File: config.mk
export PLATFORM = ihp-sg13g2
export DESIGN_NAME = write_ports_cam
export DESIGN_NICKNAME = d
export VERILOG_FILES = /design/src/rtl/cam_pkg.sv /design/src/rtl/free_slot_finder.sv /design/src/rtl/write_ports_cam.sv
export SDC_FILE = /design/constraint.sdc
export NUM_CORES = 1
export LEC_CHECK = 0
export BUFFER_PORTS_ARGS = -buffer_cell sg13g2_buf_1
export CORE_MARGIN = 35
export CORE_UTILIZATION = 40
export CTS_CLUSTER_DIAMETER = 40
export DETAILED_ROUTE_END_ITERATION = 7
export HOLD_SLACK_MARGIN = 0.1
export PLACE_DENSITY = 0.66
export SETUP_SLACK_MARGIN = 0.15
export SYNTH_ARGS = -nofsm -noshare
export SYNTH_HDL_FRONTEND = slang
export SYNTH_SLANG_ARGS = --single-unit
File: constraint.sdc
create_clock -name clk -period 1.95 [get_ports clk]
set_input_delay 0.0975 -clock clk [delete_from_list [all_inputs] [get_ports clk]]
set_output_delay 0.0975 -clock clk [all_outputs]
set_load 0.01 [all_outputs]
File: src/rtl/cam_pkg.sv
// Shared CAM definitions for the write and lookup ports.
// Latency: n/a (types, constants and a pure helper function only).
// Backpressure: n/a.
package cam_pkg;

  localparam int CAM_DEPTH = 8;
  localparam int CAM_WIDTH = 4;

  typedef logic [2:0] cam_addr_t;
  typedef logic [3:0] cam_data_t;

  // Number of set bits in a valid vector, 0..8.
  function automatic logic [3:0] cam_popcount(input logic [CAM_DEPTH-1:0] v);
    logic [3:0] n;
    n = '0;
    for (int i = 0; i < CAM_DEPTH; i++) begin
      n = n + {3'b000, v[i]};
    end
    return n;
  endfunction

endpackage

File: src/rtl/free_slot_finder.sv
// Lowest-zero encoder over the CAM valid vector.
// Latency: purely combinational.
// Backpressure: none; found=0 tells the caller the CAM is full.
module free_slot_finder
  import cam_pkg::*;
(
  input  logic [CAM_DEPTH-1:0] valid,
  output cam_addr_t            idx,
  output logic                 found
);

  // Scan from the top down so the last hit written is the lowest free index.
  always_comb begin
    idx   = '0;
    found = 1'b0;
    for (int i = CAM_DEPTH - 1; i >= 0; i--) begin
      if (!valid[i]) begin
        idx   = 3'(i);
        found = 1'b1;
      end
    end
  end

endmodule

File: src/rtl/write_ports_cam.sv
// CAM storage with direct-write, allocate-lowest-free and delete-by-value commands.
// Latency: one cycle; every output reflects the command sampled at the previous edge.
// Backpressure: none; one command per cycle, priority wr > alloc > del, losers dropped.
module write_ports_cam
  import cam_pkg::*;
#(
  parameter int DEPTH = CAM_DEPTH,
  parameter int WIDTH = CAM_WIDTH
) (
  input  logic             clk,
  input  logic             reset,
  input  logic             wr_en,
  input  cam_addr_t        wr_addr,
  input  cam_data_t        wr_data,
  input  logic             alloc_en,
  input  cam_data_t        alloc_data,
  input  logic             del_en,
  input  cam_data_t        del_data,
  output logic [WIDTH-1:0] q [DEPTH],
  output logic [DEPTH-1:0] entry_valid,
  output logic             alloc_ok,
  output logic             alloc_fail,
  output cam_addr_t        alloc_addr,
  output logic             del_hit,
  output logic [3:0]       count,
  output logic             full,
  output logic             empty
);

  logic [WIDTH-1:0] mem_q [DEPTH];
  logic [WIDTH-1:0] mem_d [DEPTH];
  logic [DEPTH-1:0] valid_q, valid_d;
  cam_addr_t        alloc_addr_q, alloc_addr_d;
  logic             alloc_ok_q, alloc_ok_d;
  logic             alloc_fail_q, alloc_fail_d;
  logic             del_hit_q, del_hit_d;
  logic [3:0]       count_q, count_d;
  logic             full_q, full_d;
  logic             empty_q, empty_d;

  cam_addr_t free_idx;
  logic      free_found;

  free_slot_finder u_free_slot_finder (
    .valid (valid_q),
    .idx   (free_idx),
    .found (free_found)
  );

  // Next-state for storage, valid bits, pulses and occupancy from the winning command.
  always_comb begin
    mem_d        = mem_q;
    valid_d      = valid_q;
    alloc_addr_d = alloc_addr_q;
    alloc_ok_d   = 1'b0;
    alloc_fail_d = 1'b0;
    del_hit_d    = 1'b0;

    if (wr_en) begin
      mem_d[wr_addr]   = wr_data;
      valid_d[wr_addr] = 1'b1;
    end else if (alloc_en) begin
      if (free_found) begin
        mem_d[free_idx]   = alloc_data;
        valid_d[free_idx] = 1'b1;
        alloc_addr_d      = free_idx;
        alloc_ok_d        = 1'b1;
      end else begin
        alloc_fail_d = 1'b1;
      end
    end else if (del_en) begin
      // Invalid entries already hold zero, so only valid matches need clearing.
      for (int i = 0; i < DEPTH; i++) begin
        if (valid_q[i] && (mem_q[i] == del_data)) begin
          mem_d[i]   = '0;
          valid_d[i] = 1'b0;
          del_hit_d  = 1'b1;
        end
      end
    end

    // Occupancy derived from the same next-state valid vector keeps it in lockstep.
    count_d = cam_popcount(valid_d);
    full_d  = (count_d == 4'd8);
    empty_d = (count_d == 4'd0);
  end

  // State registers; reset clears everything immediately.
  always_ff @(posedge clk or posedge reset) begin
    if (reset) begin
      for (int i = 0; i < DEPTH; i++) begin
        mem_q[i] <= '0;
      end
      valid_q      <= '0;
      alloc_addr_q <= '0;
      alloc_ok_q   <= 1'b0;
      alloc_fail_q <= 1'b0;
      del_hit_q    <= 1'b0;
      count_q      <= '0;
      full_q       <= 1'b0;
      empty_q      <= 1'b1;
    end else begin
      mem_q        <= mem_d;
      valid_q      <= valid_d;
      alloc_addr_q <= alloc_addr_d;
      alloc_ok_q   <= alloc_ok_d;
      alloc_fail_q <= alloc_fail_d;
      del_hit_q    <= del_hit_d;
      count_q      <= count_d;
      full_q       <= full_d;
      empty_q      <= empty_d;
    end
  end

  assign q           = mem_q;
  assign entry_valid = valid_q;
  assign alloc_addr  = alloc_addr_q;
  assign alloc_ok    = alloc_ok_q;
  assign alloc_fail  = alloc_fail_q;
  assign del_hit     = del_hit_q;
  assign count       = count_q;
  assign full        = full_q;
  assign empty       = empty_q;

endmodule

File: ihp-sg13g2_excerpts/config.mk
# Excerpt of ihp-sg13g2/config.mk
# The design's config.mk overrides what is set with ?=.
export DONT_USE_CELLS += \
sg13g2_lgcp_1 \
sg13g2_sighold \
sg13g2_slgcp_1 \
sg13g2_dfrbp_2
export IO_PLACER_V ?= Metal2
export IO_PLACER_H ?= Metal3
export CORE_MARGIN ?= 17.5
export PLACE_DENSITY ?= 0.65
export MIN_ROUTING_LAYER    ?= Metal2
export MAX_ROUTING_LAYER    ?= Metal5
File: ihp-sg13g2_excerpts/tech.lef
# Excerpt of ihp-sg13g2/lef/sg13g2_tech.lef
LAYER Metal1
  TYPE ROUTING ;
  DIRECTION HORIZONTAL ;
  PITCH 0.42 ;
  WIDTH 0.16 ;
END Metal1
LAYER Metal2
  TYPE ROUTING ;
  DIRECTION VERTICAL ;
  PITCH 0.48 ;
  WIDTH 0.20 ;
END Metal2
LAYER Metal3
  TYPE ROUTING ;
  DIRECTION HORIZONTAL ;
  PITCH 0.42 ;
  WIDTH 0.20 ;
END Metal3
LAYER Metal4
  TYPE ROUTING ;
  DIRECTION VERTICAL ;
  PITCH 0.48 ;
  WIDTH 0.20 ;
END Metal4
LAYER Metal5
  TYPE ROUTING ;
  DIRECTION HORIZONTAL ;
  PITCH 0.42 ;
  WIDTH 0.20 ;
END Metal5
# Excerpt of ihp-sg13g2/lef/sg13g2_stdcell.lef
SITE CoreSite
  CLASS CORE ;
  SIZE 0.48 BY 3.78 ;
END CoreSite
File: ihp-sg13g2_excerpts/setRC.tcl
# Excerpt of ihp-sg13g2/setRC.tcl
# Resistance in kohm and capacitance in pF, per um of wire. Final timing uses extracted values instead.
set_layer_rc -layer Metal2 -resistance 2.53519E-03 -capacitance 1.69121E-04
set_layer_rc -layer Metal3 -resistance 1.54329E-03 -capacitance 1.82832E-04
set_layer_rc -layer Metal4 -resistance 6.31424E-04 -capacitance 1.66454E-04
set_layer_rc -layer Metal5 -resistance 6.84051E-04 -capacitance 8.57431E-05
set_wire_rc -signal -resistance 2.07259E-03 -capacitance 1.73072E-04
set_wire_rc -clock -resistance 2.48603E-03 -capacitance 1.44812E-04
File: ihp-sg13g2_excerpts/cells.lib
/* An excerpt, not the whole library; the values are those that the flow read. It holds, for a
   selection of cell families, the type with the most total area after synthesis of the first run.
   It also covers part of the worst setup path after synthesis of the first run. Delay tables are
   given for some arcs of that path, cut to the rows and columns near its slews and loads. Of an
   arc's conditions, only those that set its delay on the path are kept. The other tables are
   samples, cut to their first index points. Everything else is left out. */
/* ihp-sg13g2/lib/sg13g2_stdcell_typ_1p20V_25C.lib */
library (sg13g2_stdcell_typ_1p20V_25C) {
  delay_model : table_lookup;
  capacitive_load_unit (1,pf);
  leakage_power_unit : "1pW";
  time_unit : "1ns";
  voltage_unit : "1V";
  nom_temperature : 25;
  nom_voltage : 1.2;
  operating_conditions (sg13g2_stdcell_typ_1p20V_25C) {
    process : 1;
    temperature : 25;
    voltage : 1.2;
  }
  lu_table_template (TIMING_DELAY_7x7ds1) {
    variable_1 : input_net_transition;
    variable_2 : total_output_net_capacitance;
  }
  power_lut_template (passive_POWER_7x1ds1) {
    variable_1 : input_transition_time;
  }
  cell (sg13g2_a21oi_1) {
    area : 9.072;
    pin (Y) {
      direction : "output";
      function : "!((A1*A2)+B1)";
      timing () {
        related_pin : "B1";
        timing_sense : negative_unate;
        timing_type : combinational;
        when : "(A1 * !A2)";
        cell_fall (TIMING_DELAY_7x7ds1) {
          index_1 ("0.0966, 0.174, 0.3294");
          index_2 ("0.001, 0.0234");
          values ( \
            "0.0440485, 0.120523", \
            "0.0556424, 0.155019", \
            "0.0705636, 0.206756" \
          );
        }
      }
    }
    pin (A1) {
      direction : "input";
      capacitance : 0.00301392;
    }
    pin (A2) {
      direction : "input";
      capacitance : 0.00304949;
    }
    pin (B1) {
      direction : "input";
      capacitance : 0.00287829;
    }
  }
  cell (sg13g2_a22oi_1) {
    area : 10.8486;
    cell_leakage_power : 138.865;
    pin (Y) {
      direction : "output";
      function : "!((A1*A2)+(B1*B2))";
    }
    pin (A1) {
      direction : "input";
      capacitance : 0.00310361;
    }
    pin (A2) {
      direction : "input";
      capacitance : 0.00309569;
    }
    pin (B1) {
      direction : "input";
      capacitance : 0.00303787;
    }
    pin (B2) {
      direction : "input";
      capacitance : 0.00301539;
    }
  }
  cell (sg13g2_buf_4) {
    area : 14.5152;
    pin (X) {
      direction : "output";
      function : "A";
      timing () {
        related_pin : "A";
        timing_sense : positive_unate;
        timing_type : combinational;
        cell_fall (TIMING_DELAY_7x7ds1) {
          index_1 ("0.0186, 0.0966");
          index_2 ("0.001, 0.0936");
          values ( \
            "0.0624446, 0.126646", \
            "0.0998451, 0.165055" \
          );
        }
      }
    }
    pin (A) {
      direction : "input";
      capacitance : 0.00370215;
    }
  }
  cell (sg13g2_dfrbpq_1) {
    area : 48.9888;
    cell_leakage_power : 510.516;
    pin (Q) {
      direction : "output";
      function : "IQ";
      timing () {
        related_pin : "CLK";
        timing_sense : non_unate;
        timing_type : rising_edge;
        cell_rise (TIMING_DELAY_7x7ds1) {
          index_1 ("0.0186, 0.0966");
          index_2 ("0.0234, 0.039, 0.0648");
          values ( \
            "0.221556, 0.264872, 0.336742", \
            "0.259702, 0.303134, 0.374646" \
          );
        }
      }
    }
    pin (CLK) {
      direction : "input";
      capacitance : 0.00276968;
      internal_power () {
        rise_power (passive_POWER_7x1ds1) {
          index_1 ("0.0186, 0.0966, 0.174");
          values ( \
            "0.0110468, 0.0106605, 0.0106869" \
          );
        }
      }
    }
    pin (D) {
      direction : "input";
      capacitance : 0.00141962;
    }
    pin (RESET_B) {
      direction : "input";
      capacitance : 0.00508666;
    }
    ff (IQ,IQN) {
      clear : "RESET_B'";
      clocked_on : "CLK";
      next_state : "D";
    }
  }
  cell (sg13g2_nand2_1) {
    area : 7.2576;
    cell_leakage_power : 81.2456;
    pin (Y) {
      direction : "output";
      function : "!(A*B)";
    }
    pin (A) {
      direction : "input";
      capacitance : 0.00288593;
    }
    pin (B) {
      direction : "input";
      capacitance : 0.00297812;
    }
  }
  cell (sg13g2_nand4_1) {
    area : 10.8864;
    pin (Y) {
      direction : "output";
      function : "!(A*B*C*D)";
      timing () {
        related_pin : "B";
        timing_sense : negative_unate;
        timing_type : combinational;
        cell_fall (TIMING_DELAY_7x7ds1) {
          index_1 ("0.0186, 0.0966, 0.174, 0.3294");
          index_2 ("0.001, 0.0234");
          values ( \
            "0.0712232, 0.249198", \
            "0.0971045, 0.281225", \
            "0.115536, 0.311595", \
            "0.142168, 0.366828" \
          );
        }
      }
    }
    pin (A) {
      direction : "input";
      capacitance : 0.00287103;
    }
    pin (B) {
      direction : "input";
      capacitance : 0.00301034;
    }
    pin (C) {
      direction : "input";
      capacitance : 0.00302907;
    }
    pin (D) {
      direction : "input";
      capacitance : 0.00299934;
    }
  }
  cell (sg13g2_nor2_1) {
    area : 7.2576;
    cell_leakage_power : 82.9235;
    pin (Y) {
      direction : "output";
      function : "!(A+B)";
      timing () {
        related_pin : "B";
        timing_sense : negative_unate;
        timing_type : combinational;
        cell_fall (TIMING_DELAY_7x7ds1) {
          index_1 ("0.0966, 0.174, 0.3294, 0.6408");
          index_2 ("0.001, 0.0234");
          values ( \
            "0.0431965, 0.119781", \
            "0.0545436, 0.154157", \
            "0.0688692, 0.205559", \
            "0.0873237, 0.280785" \
          );
        }
      }
    }
    pin (A) {
      direction : "input";
      capacitance : 0.00304068;
    }
    pin (B) {
      direction : "input";
      capacitance : 0.00291906;
    }
  }
  cell (sg13g2_xor2_1) {
    area : 14.5152;
    cell_leakage_power : 184.817;
    pin (X) {
      direction : "output";
      function : "(A^B)";
    }
    pin (A) {
      direction : "input";
      capacitance : 0.00574527;
    }
    pin (B) {
      direction : "input";
      capacitance : 0.00513561;
    }
  }
}
# After elaboration in Yosys (flattened, before gate mapping)
# Cells that the tools add are included.
[classes] n_reduce_logical=31 muxes=67 n_eq_ne=10 order_cmp=8 bitwise=5 n_addsub=7
[op_table] operator="32-bit 2-to-1 mux" count=4
[op_table] operator="32-bit bitwise mux" count=2
[op_table] operator="4-bit 2-to-1 mux" count=10
[op_table] operator="1-bit 2-to-1 mux" count=35
[op_table] operator="4-bit equality test" count=8
[op_table] operator="8-bit 2-to-1 mux" count=4
[op_table] operator="3-bit AND reduction" count=9
[op_table] operator="3-bit nonzero test" count=9
[op_table] operator="4-bit demux with 3-bit select" count=2
[op_table] operator="3-bit 2-to-1 mux" count=8
[op_table] operator="4-bit by 1-bit adder with 4-bit output" count=4
[op_table] operator="8-bit bitwise OR" count=2
[op_table] operator="1-bit logical AND" count=12
[op_table] operator="4-bit greater-or-equal comparator, second input constant" count=2
[op_table] operator="3-bit by 4-bit less-than comparator with 1-bit output, second input constant" count=2
[op_table] operator="4-bit by 1-bit less-than comparator with 1-bit output, second input constant" count=2
[op_table] operator="3-bit inverter with 4-bit output" count=2
[op_table] operator="1-bit demux with 3-bit select" count=2
[op_table] operator="3-bit by 1-bit greater-or-equal comparator with 1-bit output, second input constant" count=2
[op_table] operator="3-bit by 1-bit adder with 4-bit output" count=1
[op_table] operator="4-bit equality test, second input constant" count=1
[op_table] operator="4-bit zero test" count=1
[op_table] operator="2-bit by 1-bit adder with 3-bit output" count=1
[op_table] operator="3-bit by 2-bit inequality test with 1-bit output, second input constant" count=1
[op_table] operator="other kinds (2)" count=2
[word_totals] reg_bits=52 out_inout_bits=52 word_cells=144

# Logic depth before layout (Yosys ltp)
# Gate-level depths: netlist of the first run.
[logic_depth] word_depth=24 depth_mapped=13 ltp_nobuf=10

# Cells and area by module
# From an unflattened synthesis of the first run, not the netlist that was laid out.
[hier_totals] hier_cells=411 area_unflattened_um2=6050.3
[modules_own_cells] module="write_ports_cam" cells_each=395 area_each_um2=5910.6 n_inst=1 seq_area_each_um2=2498.4
[modules_own_cells] module="free_slot_finder" cells_each=16 area_each_um2=139.7 n_inst=1 seq_area_each_um2=0.0

# Worst setup path after synthesis of the first run
# OpenSTA, ideal clock, no wires.
[synth_timing] kind="reg-to-reg" startpoint="register valid_q[3] (netlist: entry_valid[3])" endpoint="register count_q[2] (netlist: count[2])" slack_ns=0.265 path_buffers=1 path_stages_with_launch=10 required_ns=1.814 arrival_ns=1.549 path_cell_list="dfrbpq_1 -> nand4_1 -> nor3_2 -> a221oi_1 -> buf_4 -> xnor2_1 -> a21oi_1 -> a221oi_1 -> nor2_1 -> nor4_2"
[synth_via] elab_chain_cells=19 word_cells_on_any_way=28
[synth_lines] item="start: declaration" line="write_ports_cam.sv:32" text="logic [DEPTH-1:0] valid_q, valid_d;"
[synth_lines] item="start signal: assignment" line="write_ports_cam.sv:104" text="valid_q <= valid_d;"
[synth_lines] item="3-bit 2-to-1 mux (4 in series)" line="free_slot_finder.sv:17" text="if (!valid[i]) begin"
[synth_lines] item="3-bit by 4-bit less-than comparator with 1-bit output (implied by the code) / 3-bit by 1-bit greater-or-equal comparator with 1-bit output (equally long branches)" line="write_ports_cam.sv:65" text="valid_d[free_idx] = 1'b1;"
[synth_lines] item="1-bit logical AND (implied by the code)" line="write_ports_cam.sv:65"
[synth_lines] item="1-bit 2-to-1 mux (implied by the code)" line="write_ports_cam.sv:65"
[synth_lines] item="1-bit demux with 3-bit select" line="write_ports_cam.sv:65"
[synth_lines] item="8-bit bitwise OR (no source line)"
[synth_lines] item="8-bit 2-to-1 mux" line="write_ports_cam.sv:63" text="if (free_found) begin"
[synth_lines] item="8-bit 2-to-1 mux" line="write_ports_cam.sv:62" text="end else if (alloc_en) begin"
[synth_lines] item="8-bit 2-to-1 mux *" line="write_ports_cam.sv:59" text="if (wr_en) begin"
[synth_lines] item="1-bit by 1-bit adder with 2-bit output" line="cam_pkg.sv:17" text="n = n + {3'b000, v[i]};"
[synth_lines] item="2-bit by 1-bit adder with 3-bit output" line="cam_pkg.sv:17"
[synth_lines] item="3-bit by 1-bit adder with 4-bit output" line="cam_pkg.sv:17"
[synth_lines] item="4-bit by 1-bit adder with 4-bit output (3 in series)" line="cam_pkg.sv:17"
[synth_lines] item="4-bit by 1-bit adder with 4-bit output *" line="cam_pkg.sv:17"
[synth_lines] item="via count_d[2]" line="write_ports_cam.sv:37" text="logic [3:0] count_q, count_d;"
[synth_lines] item="end signal: assignment" line="write_ports_cam.sv:109" text="count_q <= count_d;"
[synth_lines] item="end: declaration" line="write_ports_cam.sv:37"
# The timed path passes the listed nets; every way through them passes the cells marked *.
# A chain may end at the register's enable or synchronous reset.

# Final worst setup path of the first run
[layout_timing] startpoint="register mem_q, in the netlist q[11]" endpoint="register count_q[2] (netlist: count[2])"
[layout_via] elab_chain_cells=9
[layout_lines] item="start: declaration" line="write_ports_cam.sv:30" text="logic [WIDTH-1:0] mem_q [DEPTH];"
[layout_lines] item="start signal: assignment" line="write_ports_cam.sv:103" text="mem_q <= mem_d;"
[layout_lines] item="4-bit equality test" line="write_ports_cam.sv:74" text="if (valid_q[i] && (mem_q[i] == del_data)) begin"
[layout_lines] item="1-bit logical AND" line="write_ports_cam.sv:74"
[layout_lines] item="1-bit 2-to-1 mux" line="write_ports_cam.sv:74"
[layout_lines] item="8-bit 2-to-1 mux" line="write_ports_cam.sv:71" text="end else if (del_en) begin"
[layout_lines] item="8-bit 2-to-1 mux" line="write_ports_cam.sv:62"
[layout_lines] item="8-bit 2-to-1 mux" line="write_ports_cam.sv:59"
[layout_lines] item="via valid_d[5]" line="write_ports_cam.sv:32"
[layout_lines] item="4-bit by 1-bit adder with 4-bit output (3 in series)" line="cam_pkg.sv:17"
[layout_lines] item="via count_d[2]" line="write_ports_cam.sv:37"
# The timed path passes the listed nets, and every way through them passes these cells.

# The excerpt's cells in the synthesized netlist of the first run
[synth_cells_by_type] cell="dfrbpq_1" count=51 area_um2=2498.4
[synth_cells_by_type] cell="nand2_1" count=81 area_um2=587.9
[synth_cells_by_type] cell="xor2_1" count=32 area_um2=464.5
[synth_cells_by_type] cell="a22oi_1" count=32 area_um2=347.2
[synth_cells_by_type] cell="a21oi_1" count=31 area_um2=281.2
[synth_cells_by_type] cell="nor2_1" count=25 area_um2=181.4
[synth_cells_by_type] cell="buf_4" count=6 area_um2=87.1
[synth_cells_by_type] cell="nand4_1" count=5 area_um2=54.4
[synth_cells_by_type] cell="other types (24)" count=123 area_um2=1328.1
[synth_cells_by_type] cell="total" count=386 area_um2=5830.3

# Slew, load and delay along the worst setup path after synthesis of the first run
# OpenSTA, ideal clock, no wires.
[synth_launch] kind="reg-to-reg" launch_clock_arrival_ns=0.0000
[synth_arcs] cell="dfrbpq_1" arc="CLK to Q" edge_in_out="rise to rise" input_slew_ns=0.0000 fanout=9 load_pF=0.0361 cell_delay_ns=0.2478
[synth_arcs] cell="nand4_1" arc="B to Y" edge_in_out="rise to fall" input_slew_ns=0.1541 fanout=6 load_pF=0.0222 cell_delay_ns=0.2934
[synth_arcs] cell="nor3_2" arc="C to Y" edge_in_out="fall to rise" input_slew_ns=0.2765 fanout=6 load_pF=0.0190 cell_delay_ns=0.1975
[synth_arcs] cell="a221oi_1" arc="A2 to Y" edge_in_out="rise to fall" input_slew_ns=0.1854 fanout=1 load_pF=0.0036 cell_delay_ns=0.1278
[synth_arcs] cell="buf_4" arc="A to X" edge_in_out="fall to fall" input_slew_ns=0.0879 fanout=7 load_pF=0.0260 cell_delay_ns=0.1132
[synth_arcs] cell="xnor2_1" arc="A to Y" edge_in_out="fall to rise" input_slew_ns=0.0366 fanout=3 load_pF=0.0132 cell_delay_ns=0.1330
[synth_arcs] cell="a21oi_1" arc="B1 to Y" edge_in_out="rise to fall" input_slew_ns=0.1409 fanout=1 load_pF=0.0029 cell_delay_ns=0.0584
[synth_arcs] cell="a221oi_1" arc="B1 to Y" edge_in_out="fall to rise" input_slew_ns=0.0497 fanout=3 load_pF=0.0092 cell_delay_ns=0.1804
[synth_arcs] cell="nor2_1" arc="B to Y" edge_in_out="rise to fall" input_slew_ns=0.1839 fanout=1 load_pF=0.0057 cell_delay_ns=0.0770
[synth_arcs] cell="nor4_2" arc="B to Y" edge_in_out="fall to rise" input_slew_ns=0.0547 fanout=1 load_pF=0.0014 cell_delay_ns=0.1206
[synth_capture] arrival_ns=1.5492 required_ns=1.8142 slack_ns=0.2651

==> run_summary.xml, run 1 <==
<?xml version="1.0" encoding="UTF-8"?>
<metrics>
  <group name="logic_synthesis">
    <metric name="synth_compound_gate_area_share" unit="%">15.9</metric>
    <metric name="post-synth-top-area-cell" unit="">sg13g2_dfrbpq_1</metric>
    <metric name="netlist_instances" unit="">386</metric>
    <metric name="yosys.area_share.simple" unit="%">25.2</metric>
    <metric name="yosys_warnings" unit="">1</metric>
    <metric name="synthesized_area_per_cell" unit="sq um">15.1</metric>
    <metric name="synth_cell_types" unit="">32</metric>
    <metric name="synthMuxAreaShare" unit="%">0</metric>
    <metric name="synth_comb_area_leader" unit="">simple AND/OR/NAND/NOR gates</metric>
    <metric name="post_synthesis_xor_xnor_area_fraction" unit="%">9.96</metric>
    <metric name="synthesis.area" unit="sq mm">0.00583</metric>
    <metric name="synth_seq_area_share" unit="%">42.9</metric>
    <metric name="yosys-top-cells-area" unit="">sg13g2_dfrbpq_1, sg13g2_nand2_1, sg13g2_xor2_1, sg13g2_a22oi_1, sg13g2_a21oi_1</metric>
    <metric name="yosys.area.top_type_share" unit="%">42.9</metric>
    <metric name="syn_nets" unit="">406</metric>
    <metric name="ys_ff_latch" unit="">51</metric>
  </group>
  <group name="pwr">
    <metric name="net-switching-power" unit="uW">1500</metric>
    <metric name="p_seq_share" unit="%">50.5</metric>
    <metric name="power_frac_comb" unit="%">40.2</metric>
    <metric name="power_switching_share" unit="%">34.2</metric>
    <metric name="internal-power" unit="uW">2890</metric>
    <metric name="leakage" unit="uW">0.491</metric>
    <metric name="p_clk_share" unit="%">9.3</metric>
    <metric name="power_per_cell_area" unit="mW/mm^2">658</metric>
    <metric name="worst_ir_drop_vdd" unit="uV">6790</metric>
    <metric name="design_power_total" unit="uW">4390</metric>
  </group>
  <group name="clock_network">
    <metric name="cts.hold.buffers_added" unit="">0</metric>
    <metric name="cts-root-to-sink-buffers" unit="">2</metric>
    <metric name="clk_transition_reported_paths" unit="ns">0.05</metric>
    <metric name="cts_tree" unit="">done</metric>
    <metric name="htree_levels" unit="">3</metric>
    <metric name="tritoncts.num_buffers" unit="">9</metric>
    <metric name="insertion_delay" unit="ns">0.24</metric>
    <metric name="ctsRootBufferMaster" unit="">sg13g2_buf_4</metric>
    <metric name="clock_sinks" unit="">51</metric>
  </group>
  <group name="sta">
    <metric name="setup_ws" unit="ns">0.211</metric>
    <metric name="finalSetupViolCount" unit="">0</metric>
    <metric name="finalHoldWorstSlack" unit="ns">0.210</metric>
    <metric name="count_of_pins_over_their_slew_limit" unit="">0</metric>
    <metric name="skew" unit="ns">0.00847</metric>
    <metric name="slew_headroom" unit="%">87.6</metric>
    <metric name="rsz_0062_raised_after_global_routing" unit="">true</metric>
    <metric name="actual_slew_at_the_worst_max_slew_pin" unit="ns">0.312</metric>
    <metric name="maxClockFrequency" unit="MHz">575</metric>
    <metric name="fin_crit" unit="ns">1.74</metric>
    <metric name="finalCritPeriodShare" unit="%">89.2</metric>
    <metric name="final.setup.tns" unit="ns">0</metric>
    <metric name="drv_fanout" unit="">0</metric>
    <metric name="hold_violations" unit="">0</metric>
  </group>
  <group name="placed_design">
    <metric name="post-dp-hpwl" unit="um">12700</metric>
    <metric name="gp_congestion" unit="">0.516</metric>
    <metric name="pre_cts_slack" unit="ns">0.0701</metric>
    <metric name="port_buffers" unit="">71</metric>
  </group>
  <group name="cells_and_area">
    <metric name="multi_input_comb_area" unit="sq mm">0.00299</metric>
    <metric name="insertedDiodeCount" unit="">0</metric>
    <metric name="drive_gt1_share" unit="%">7.37</metric>
    <metric name="layout.nets" unit="">519</metric>
    <metric name="areaGrowthSynthToFinish" unit="%">14.4</metric>
    <metric name="area_of_all_sequential_standard_cells" unit="sq mm">0.00251</metric>
    <metric name="final_core_density" unit="%">47.3</metric>
    <metric name="fill_cells" unit="">874</metric>
  </group>
  <group name="setup_path">
    <metric name="path_max_fanout" unit="">6</metric>
    <metric name="cp_data_required_time" unit="ns">2.05</metric>
    <metric name="critPathCaptureType" unit="">flop</metric>
    <metric name="worst_setup_path_start_kind" unit="">flop</metric>
    <metric name="slack_of_the_worst_reg_to_reg_path" unit="ns">0.21</metric>
    <metric name="timing.setup.critical_path_class" unit="">reg2reg</metric>
    <metric name="critical_path_arrival" unit="ns">1.84</metric>
  </group>
  <group name="die">
    <metric name="core_area" unit="sq mm">0.0141</metric>
    <metric name="tap_cells" unit="">0</metric>
    <metric name="floorplan.io_pins" unit="">72</metric>
    <metric name="fp.dieArea" unit="sq mm">0.0364</metric>
    <metric name="die_h" unit="um">191</metric>
    <metric name="die_width" unit="um">191</metric>
    <metric name="initial_core_util" unit="%">41.3</metric>
    <metric name="floorplan.rows" unit="">31</metric>
  </group>
  <group name="detailed_routing">
    <metric name="dr.first_iter.drc_count" unit="">211</metric>
    <metric name="drt_first_pass_iters" unit="">4</metric>
    <metric name="route.final.wire_length" unit="um">15500</metric>
    <metric name="vias_per_cell" unit="">6.45</metric>
    <metric name="drt_wl_cell" unit="um">30.8</metric>
    <metric name="drc_errors" unit="">0</metric>
    <metric name="antenna_violating_nets_post_route" unit="">0</metric>
    <metric name="detailroute.via_count" unit="">3238</metric>
  </group>
  <group name="grt">
    <metric name="grt-ovfl-total" unit="">0</metric>
    <metric name="groute.usage.overall" unit="%">5.57</metric>
    <metric name="antenna_found_initial" unit="">0</metric>
    <metric name="grt_pass1_vias" unit="">3123</metric>
    <metric name="grt_first_pass_wirelength" unit="um">22800</metric>
    <metric name="maximum_number_of_pins_on_one_net_before_global_route_repair" unit="">9</metric>
  </group>
  <group name="status">
    <metric name="status" unit="">finished, final reports clean</metric>
  </group>
  <group name="job">
    <metric name="timing.max_cap.violations" unit="">0</metric>
  </group>
  <group name="worst_hold_path">
    <metric name="worst_hold_path_type" unit="">in2async</metric>
  </group>
</metrics>
==> what timing repair did <==
action,4_1_cts,5_1_grt
endpoints found under the setup margin,1,6
gates resized for setup,0,10
pin swaps,1,15
setup buffers,0,11
==> cells in the final DEF, fill, tap and decap left out, types with 3 or more instances in the layout <==
cell | Yosys | routed
sg13g2_a21o_1 | 6 | 5
sg13g2_a21oi_1 | 31 | 30
sg13g2_a221oi_1 | 6 | 6
sg13g2_a22oi_1 | 32 | 32
sg13g2_and2_1 | 11 | 11
sg13g2_and3_1 | 3 | 3
sg13g2_buf_1 | 6 | 115
sg13g2_buf_2 | 3 | 3
sg13g2_buf_4 | 6 | 11
sg13g2_dfrbpq_1 | 51 | 46
sg13g2_dfrbpq_2 | 0 | 5
sg13g2_inv_1 | 17 | 22
sg13g2_nand2_1 | 81 | 80
sg13g2_nand2b_1 | 6 | 6
sg13g2_nand3_1 | 6 | 6
sg13g2_nand4_1 | 5 | 5
sg13g2_nor2_1 | 25 | 25
sg13g2_nor2b_1 | 4 | 4
sg13g2_nor3_2 | 3 | 3
sg13g2_nor4_1 | 6 | 6
sg13g2_nor4_2 | 6 | 6
sg13g2_o21ai_1 | 15 | 15
sg13g2_or2_1 | 5 | 5
sg13g2_xnor2_1 | 8 | 8
sg13g2_xor2_1 | 32 | 32
==> through the flow <==
step | cells | instance area [sq um]
after floorplan | 386 | 5830
after global placement | 477 | 6400
after detailed placement | 477 | 6400
after CTS | 491 | 6560
after global routing | 502 | 6670
final | 502 | 6670
==> power groups by stage <==
| stage | sequential [uW] | clock [uW] | combinational, uW |
|---|---|---|---|
| 2_1_floorplan | 2270 | 0 | 1040 |
| 3_3_place_gp | 2230 | 0 | 1680 |
| 3_5_place_dp | 2240 | 0 | 1700 |
| 4_1_cts | 2220 | 421 | 1710 |
| 5_1_grt | 2250 | 450 | 1960 |
| 6_report | 2220 | 408 | 1760 |
==> cell type report <==
class	instances	share of cell area, %
Clock buffer	9	1.96
Clock inverter	5	0.408
Inverter	20	1.88
Multi-Input combinational cell	297	44.8
Sequential cell	51	37.6
Timing Repair Buffer	120	13.4
==> registers in the layout, indices dropped and copies added (netlist names) <==
name / count
alloc_fail: 1
empty: 1
entry_valid: 8
alloc_ok: 1
del_hit: 1
count: 4
q: 32
alloc_addr: 3
==> synthesized netlist by cell type (all sizes together) <==
master  count
a22oi      32
a221oi      6
inv        20
nor2b       5
nand2      81
dfrbpq     51
xnor2       8
a21oi      31
nor2       25
xor2       32
and2       11
or2         6
and3        3
nand3       6
nand4       5
nor3        4
nand2b      7
buf        18
nor4       12
o21ai      15
or3         2
a21o        6
==> path summary, 6_finish.rpt <==
| kind | from | end | cells after the start |
|---|---|---|---|
| worst max-delay path | q[11] | count[2] | 11 |
| worst min-delay path | reset | count[3] | 2 |
| worst max register to register | q[11] | count[2] | 11 |
| worst min register to register | alloc_addr[0] | alloc_addr[0] | 2 |
| max in group asynchronous | reset | q[15] | 4 |
| min in group clk | wr_data[0] | q[4] | 3 |
==> layer usage <==
layer	wire, um	share of wire (%)	vias up	global-route usage, %
Metal5	26	0.17	-	0
Metal4	906	5.9	2	0.0238
Metal3	6840	44	145	8.84
Metal2	7710	50	1500	13.9
Metal1	-	-	1591	-
==> worst max-delay path: stages, from the launching register on <==
cell and delay, ns:
sg13g2_dfrbpq_1 0.22, sg13g2_xor2_1 0.12, sg13g2_nor4_2 0.22, sg13g2_a21o_1 0.16, sg13g2_and3_1 0.16, sg13g2_buf_4 0.14
sg13g2_inv_8 0.03, sg13g2_xnor2_1 0.08, sg13g2_a221oi_1 0.05, sg13g2_a221oi_1 0.18, sg13g2_a21oi_1 0.09, sg13g2_nor4_2 0.15
==> cells by family (layout without fill, tap and decap cells) <==
kind of cell | after synthesis | in the layout
and+or+nand+nor | 167 | 167
AOI/OAI and AO/OA | 90 | 90
buffers and inverters | 38 | 154
DFF | 51 | 51
xor gates and xnor gates | 40 | 40
Note: power is estimated with default switching activity, not from simulation.
==> run 2: changes to the inputs <==
CORE_UTILIZATION = 30   (was 40)
PLACE_DENSITY = 0.54   (was 0.66)
TNS_END_PERCENT = 50   (was default)
==> run_summary.xml, run 2 (synthesis gave the netlist of run 1 again) <==
<?xml version="1.0" encoding="UTF-8"?>
<metrics>
  <group name="detailed_routing">
    <metric name="drc_errors" unit="">0</metric>
    <metric name="wl_metal4" unit="um">557</metric>
    <metric name="metal3RoutedLength" unit="um">7330</metric>
    <metric name="drt_wl_cell" unit="um">32.9</metric>
    <metric name="vias_per_cell" unit="">6.37</metric>
    <metric name="route.final.wire_length" unit="um">16200</metric>
    <metric name="metal2Wirelength" unit="um">8360</metric>
    <metric name="drt_first_pass_iters" unit="">4</metric>
    <metric name="detailroute.via_count" unit="">3149</metric>
    <metric name="dr.first_iter.drc_count" unit="">170</metric>
    <metric name="antenna_violating_nets_post_route" unit="">0</metric>
  </group>
  <group name="clock_network">
    <metric name="clock_sinks" unit="">51</metric>
    <metric name="cts-root-to-sink-buffers" unit="">2</metric>
    <metric name="tritoncts.num_buffers" unit="">9</metric>
    <metric name="cts.hold.buffers_added" unit="">0</metric>
    <metric name="ctsRootBufferMaster" unit="">sg13g2_buf_8</metric>
    <metric name="htree_levels" unit="">3</metric>
    <metric name="insertion_delay" unit="ns">0.18</metric>
    <metric name="cts_tree" unit="">done</metric>
    <metric name="clk_transition_reported_paths" unit="ns">0.03</metric>
  </group>
  <group name="sta">
    <metric name="drv_fanout" unit="">0</metric>
    <metric name="fin_crit" unit="ns">1.72</metric>
    <metric name="skew" unit="ns">0.00422</metric>
    <metric name="maxClockFrequency" unit="MHz">583</metric>
    <metric name="rsz_0062_raised_after_global_routing" unit="">true</metric>
    <metric name="finalHoldWorstSlack" unit="ns">0.154</metric>
    <metric name="hold_violations" unit="">0</metric>
    <metric name="slew_headroom" unit="%">87.7</metric>
    <metric name="finalCritPeriodShare" unit="%">88.0</metric>
    <metric name="finalSetupViolCount" unit="">0</metric>
    <metric name="final.setup.tns" unit="ns">0</metric>
    <metric name="count_of_pins_over_their_slew_limit" unit="">0</metric>
    <metric name="actual_slew_at_the_worst_max_slew_pin" unit="ns">0.308</metric>
  </group>
  <group name="pwr">
    <metric name="power_per_cell_area" unit="mW/mm^2">681</metric>
    <metric name="worst_ir_drop_vdd" unit="uV">14100</metric>
    <metric name="leakage" unit="uW">0.787</metric>
  </group>
  <group name="setup_path">
    <metric name="timing.setup.critical_path_class" unit="">reg2reg</metric>
    <metric name="crit_path_max_incr_delay" unit="ns">0.24</metric>
    <metric name="crit_path_cell_trace" unit="">xor2_1, nor4_2, a21o_1, and3_1, buf_2, inv_8, xnor2_1, a221oi_1, a221oi_1, nor2_1, nor4_2</metric>
    <metric name="crit_path_top_delay_cell" unit="">sg13g2_nor4_2</metric>
    <metric name="worst_setup_path_start_kind" unit="">flop</metric>
    <metric name="cp_data_required_time" unit="ns">1.99</metric>
    <metric name="critical_path_arrival" unit="ns">1.76</metric>
    <metric name="critPathCaptureType" unit="">flop</metric>
    <metric name="path_max_fanout" unit="">6</metric>
  </group>
  <group name="die">
    <metric name="floorplan.rows" unit="">36</metric>
    <metric name="die_width" unit="um">209</metric>
    <metric name="floorplan.io_pins" unit="">72</metric>
    <metric name="core_area" unit="sq mm">0.0189</metric>
    <metric name="die_h" unit="um">209</metric>
    <metric name="initial_core_util" unit="%">30.8</metric>
    <metric name="fp.dieArea" unit="sq mm">0.0439</metric>
    <metric name="tap_cells" unit="">0</metric>
  </group>
  <group name="cells_and_area">
    <metric name="layout_commonest_cell" unit="">sg13g2_buf_1</metric>
    <metric name="layout.cells.most_common_list" unit="">sg13g2_buf_1, sg13g2_nand2_1, sg13g2_dfrbpq_1</metric>
    <metric name="fill_cells" unit="">1265</metric>
    <metric name="drive_gt1_share" unit="%">6.88</metric>
    <metric name="layout.nets" unit="">511</metric>
    <metric name="multi_input_comb_area" unit="sq mm">0.00302</metric>
    <metric name="largest_register_ff_count" unit="">32</metric>
    <metric name="post_layout_inst_area" unit="sq mm">0.00670</metric>
    <metric name="areaGrowthSynthToFinish" unit="%">14.9</metric>
    <metric name="area_of_all_sequential_standard_cells" unit="sq mm">0.00250</metric>
    <metric name="insertedDiodeCount" unit="">0</metric>
  </group>
  <group name="placed_design">
    <metric name="port_buffers" unit="">71</metric>
    <metric name="placed_area" unit="sq mm">0.00638</metric>
    <metric name="gp_congestion" unit="">0.530</metric>
    <metric name="post-dp-hpwl" unit="um">13600</metric>
  </group>
  <group name="status">
    <metric name="status" unit="">finished, final reports clean</metric>
  </group>
  <group name="grt">
    <metric name="grt_first_pass_wirelength" unit="um">24100</metric>
    <metric name="grt-ovfl-total" unit="">0</metric>
    <metric name="groute.usage.overall" unit="%">4.85</metric>
    <metric name="antenna_found_initial" unit="">0</metric>
    <metric name="grt_pass1_vias" unit="">3169</metric>
    <metric name="maximum_number_of_pins_on_one_net_before_global_route_repair" unit="">9</metric>
  </group>
  <group name="job">
    <metric name="timing.max_cap.violations" unit="">0</metric>
  </group>
  <group name="worst_hold_path">
    <metric name="worst_hold_path_type" unit="">in2async</metric>
  </group>
</metrics>
[run 2: cell types whose count changed in the layout (fill, tap and decap cells not counted), moves of 3 or more]
| cell | change |
|---|---|
| sg13g2_dfrbpq_2 | -4 |
| sg13g2_buf_4 | -11 |
| sg13g2_buf_8 | +9 |
| sg13g2_nor4_1 | -3 |
| sg13g2_nor4_2 | +3 |
| sg13g2_buf_1 | -8 |
| sg13g2_dfrbpq_1 | +4 |
[run 2: metrics by stage]
stage	setup WS [ns]	instances	power (uW)	utilization, %
finish	0.234	494	4570	35.4
detailed placement	0.0393	474	3960	33.7
CTS	0.172	488	4580	34.9
floorplan	0.265	386	3300	-
global route	0.111	494	4890	35.4
global placement	0.0849	474	3970	33.7
[run 2: final timing paths]
path                               start       endpoint  slack (ns)  cells after the start
min                                reset       count[3]        0.15                      2
min reg2reg                alloc_addr[0]  alloc_addr[0]        0.28                      2
max                                q[11]       count[2]        0.23                     11
max reg2reg                        q[11]       count[2]        0.23                     11
max in group asynchronous          reset          q[11]        1.27                      4
min in group clk           alloc_addr[0]  alloc_addr[0]        0.28                      2
[run 2: routing by layer]
| metal | vias to the layer above | global-route usage, % | part of all wire [%] |
|---|---|---|---|
| Metal5 | - | 0 | 0 |
| Metal4 | 0 | 0.136 | 3.4 |
| Metal3 | 102 | 7.91 | 45 |
| Metal2 | 1467 | 11.7 | 51 |
| Metal1 | 1580 | - | - |
[run 2: layout make-up]
| type | count | area share, % |
|---|---|---|
| Clock buffer | 9 | 3.17 |
| Clock inverter | 5 | 0.406 |
| Inverter | 20 | 1.87 |
| Multi-Input combinational cell | 297 | 45.0 |
| Sequential cell | 51 | 37.3 |
| Timing Repair Buffer | 112 | 12.3 |
[run 2: where the power goes]
part | switching [uW] | internal [uW]
Sequential | 235 | 1990
Combinational | 1040 | 699
Clock | 260 | 347
Total | 1530 | 3040
[run 2: critical path: cells and delay by family, from the launching register on]
family,cells,cell delay [ns]
xor gates and xnor gates,2,0.19
AOI/OAI and AO/OA,3,0.39
buffers and inverters,2,0.19
DFF,1,0.20
and+or+nand+nor,4,0.61
[run 2: timing repair]
| action | in CTS | in global routing |
|---|---|---|
| endpoints found under the hold margin | 0 | 0 |
| setup buffers | 0 | 6 |
| resized for setup | 0 | 6 |
| setup endpoints to repair | 0 | 3 |
==> run 3: changes to the inputs <==
REMOVE_ABC_BUFFERS = 1   (was default)
==> run_summary.xml, run 3 (synthesis gave the netlist of run 1 again) <==
<?xml version="1.0" encoding="UTF-8"?>
<metrics>
  <group name="setup_path">
    <metric name="crit_path_cell_trace" unit="">buf_1, buf_1, xor2_1, nor4_2, a21o_1, and3_1, o21ai_1, and2_1, a221oi_1, buf_2, nor2_1, nor4_2</metric>
    <metric name="path_buf_inv" unit="">3</metric>
    <metric name="timing.setup.critical_path_class" unit="">in2reg</metric>
    <metric name="worst_setup_path_start_kind" unit="">primary input</metric>
    <metric name="critical_path_arrival" unit="ns">1.76</metric>
    <metric name="cp_data_required_time" unit="ns">1.99</metric>
    <metric name="cp_delay_by_family_top" unit="">simple AND/OR/NAND/NOR gates</metric>
    <metric name="path_max_fanout" unit="">5</metric>
    <metric name="crit_path_max_incr_delay" unit="ns">0.20</metric>
    <metric name="crit_path_top_delay_cell" unit="">sg13g2_buf_1</metric>
    <metric name="critPathCaptureType" unit="">flop</metric>
  </group>
  <group name="detailed_routing">
    <metric name="drt_first_pass_iters" unit="">4</metric>
    <metric name="vias_per_cell" unit="">6.32</metric>
    <metric name="drt_wl_cell" unit="um">33.0</metric>
    <metric name="drc_errors" unit="">0</metric>
    <metric name="antenna_violating_nets_post_route" unit="">0</metric>
    <metric name="route.final.wire_length" unit="um">16400</metric>
    <metric name="dr.first_iter.drc_count" unit="">122</metric>
    <metric name="detailroute.via_count" unit="">3148</metric>
  </group>
  <group name="pwr">
    <metric name="net-switching-power" unit="uW">1530</metric>
    <metric name="power_frac_comb" unit="%">38.1</metric>
    <metric name="internal-power" unit="uW">3040</metric>
    <metric name="p_seq_share" unit="%">48.6</metric>
    <metric name="worst_ir_drop_vdd" unit="uV">5390</metric>
    <metric name="leakage" unit="uW">0.785</metric>
    <metric name="power_switching_share" unit="%">33.5</metric>
    <metric name="power_per_cell_area" unit="mW/mm^2">679</metric>
    <metric name="p_clk_share" unit="%">13.3</metric>
  </group>
  <group name="sta">
    <metric name="maxClockFrequency" unit="MHz">582</metric>
    <metric name="drv_fanout" unit="">0</metric>
    <metric name="final.setup.tns" unit="ns">0</metric>
    <metric name="actual_slew_at_the_worst_max_slew_pin" unit="ns">0.298</metric>
    <metric name="finalHoldWorstSlack" unit="ns">0.283</metric>
    <metric name="count_of_pins_over_their_slew_limit" unit="">0</metric>
    <metric name="skew" unit="ns">0.00372</metric>
    <metric name="hold_violations" unit="">0</metric>
    <metric name="slew_headroom" unit="%">88.1</metric>
    <metric name="finalCritPeriodShare" unit="%">88.2</metric>
    <metric name="fin_crit" unit="ns">1.72</metric>
    <metric name="finalSetupViolCount" unit="">0</metric>
    <metric name="rsz_0062_raised_after_global_routing" unit="">true</metric>
  </group>
  <group name="cells_and_area">
    <metric name="fill_cells" unit="">1276</metric>
    <metric name="areaGrowthSynthToFinish" unit="%">15.2</metric>
    <metric name="largest_register_ff_count" unit="">32</metric>
    <metric name="layout.cells.most_common_list" unit="">sg13g2_buf_1, sg13g2_nand2_1, sg13g2_dfrbpq_1</metric>
    <metric name="insertedDiodeCount" unit="">0</metric>
    <metric name="layout_commonest_cell" unit="">sg13g2_buf_1</metric>
    <metric name="post_layout_inst_area" unit="sq mm">0.00672</metric>
    <metric name="drive_gt1_share" unit="%">7.43</metric>
    <metric name="layout.nets" unit="">515</metric>
  </group>
  <group name="placed_design">
    <metric name="placed_area" unit="sq mm">0.00641</metric>
    <metric name="port_buffers" unit="">71</metric>
    <metric name="post-dp-hpwl" unit="um">13500</metric>
    <metric name="gp_congestion" unit="">0.528</metric>
  </group>
  <group name="status">
    <metric name="status" unit="">finished, final reports clean</metric>
  </group>
  <group name="clock_network">
    <metric name="htree_levels" unit="">3</metric>
    <metric name="clock_sinks" unit="">51</metric>
    <metric name="cts_tree" unit="">done</metric>
    <metric name="clk_transition_reported_paths" unit="ns">0.03</metric>
    <metric name="cts-root-to-sink-buffers" unit="">2</metric>
    <metric name="tritoncts.num_buffers" unit="">9</metric>
    <metric name="ctsRootBufferMaster" unit="">sg13g2_buf_8</metric>
    <metric name="insertion_delay" unit="ns">0.18</metric>
  </group>
  <group name="die">
    <metric name="initial_core_util" unit="%">30.8</metric>
    <metric name="tap_cells" unit="">0</metric>
    <metric name="floorplan.rows" unit="">36</metric>
    <metric name="floorplan.io_pins" unit="">72</metric>
    <metric name="core_area" unit="sq mm">0.0189</metric>
    <metric name="fp.dieArea" unit="sq mm">0.0439</metric>
    <metric name="die_h" unit="um">209</metric>
    <metric name="die_width" unit="um">209</metric>
  </group>
  <group name="grt">
    <metric name="antenna_found_initial" unit="">0</metric>
    <metric name="maximum_number_of_pins_on_one_net_before_global_route_repair" unit="">9</metric>
    <metric name="use_metal2" unit="%">12.3</metric>
    <metric name="metal4_global_route_usage" unit="%">0.136</metric>
    <metric name="grt_util_metal3" unit="%">7.67</metric>
    <metric name="groute.usage.overall" unit="%">4.89</metric>
    <metric name="grt_pass1_vias" unit="">3187</metric>
    <metric name="grt_first_pass_wirelength" unit="um">24200</metric>
    <metric name="gr-max-usage-layer" unit="">Metal2</metric>
    <metric name="grt-ovfl-total" unit="">0</metric>
  </group>
  <group name="worst_hold_path">
    <metric name="worst_hold_path_type" unit="">reg2reg</metric>
  </group>
  <group name="job">
    <metric name="timing.max_cap.violations" unit="">0</metric>
  </group>
</metrics>
-- run 3: changes by cell type in the layout (fill, tap and decap cells not counted), sizes merged --
cell / before / now
buf: 121 / 125
-- run 3: power groups by stage --
| stage | Combinational (uW) | Clock (uW) | Sequential, uW |
|---|---|---|---|
| 2_1_floorplan | 981 | 0 | 2270 |
| 3_3_place_gp | 1730 | 0 | 2230 |
| 3_5_place_dp | 1740 | 0 | 2230 |
| 4_1_cts | 1760 | 620 | 2220 |
| 5_1_grt | 1960 | 658 | 2260 |
| 6_report | 1740 | 608 | 2220 |
-- run 3: repair_timing --
action | in CTS | in global routing
setup buffers | 3 | 3
setup endpoints to repair | 2 | 2
pin swaps | 2 | 4
hold buffers | 0 | 0
cloned | 0 | 0
gates resized for setup | 0 | 5
-- run 3: metal layers --
metal   share of wire [%]  wire length (um)  vias to the layer above
Metal3                 44              7290                       76
Metal4                3.2               531                        0
Metal2                 52              8610                     1490
Metal5                  0                 0                        -
Metal1                  -                 -                     1582
-- run 3: worst paths after layout --
| check | slack (ns) | to | startpoint | cells after the start |
|---|---|---|---|---|
| max | 0.23 | count[2] | del_data[2] | 12 |
| min in group asynchronous | 0.32 | entry_valid[5] | reset | 2 |
| min | 0.28 | alloc_addr[0] | alloc_addr[0] | 2 |
| max in group asynchronous | 1.11 | q[5] | reset | 4 |
| max reg2reg | 0.25 | count[2] | q[7] | 12 |
| min reg2reg | 0.28 | alloc_addr[0] | alloc_addr[0] | 2 |
-- run 3: worst register-to-register path, stage delays in order (launching register included) --
cell             delay [ns]
sg13g2_dfrbpq_1        0.20
sg13g2_xor2_1          0.12
sg13g2_nor4_2          0.19
sg13g2_nand2_1         0.08
sg13g2_a221oi_1        0.16
sg13g2_buf_2           0.14
sg13g2_buf_2           0.12
sg13g2_xnor2_1         0.11
sg13g2_a221oi_1        0.05
sg13g2_a221oi_1        0.11
sg13g2_buf_2           0.12
sg13g2_nor2_1          0.04
sg13g2_nor4_2          0.12
-- run 3: layout make-up --
cell class                 instances  area (sq um)  area share (%)
inverter                          20           125            1.86
sequential                        51          2500            37.2
timing repair buffer             116           858            12.8
clock buffer                       9           212            3.16
multi-input combinational        297          3000            44.6
clock inverter                     5          27.2           0.405
-- run 3: through the flow --
stage                     total power (uW)  cells  utilization [%]  setup WS (ns)
after floorplan                       3250    368                -          0.193
after global placement                3970    478             33.9          0.136
after detailed placement              3970    478             33.9         0.0364
after CTS                             4610    495             35.2          0.182
after global routing                  4880    498             35.5          0.143
final                                 4570    498             35.5          0.231
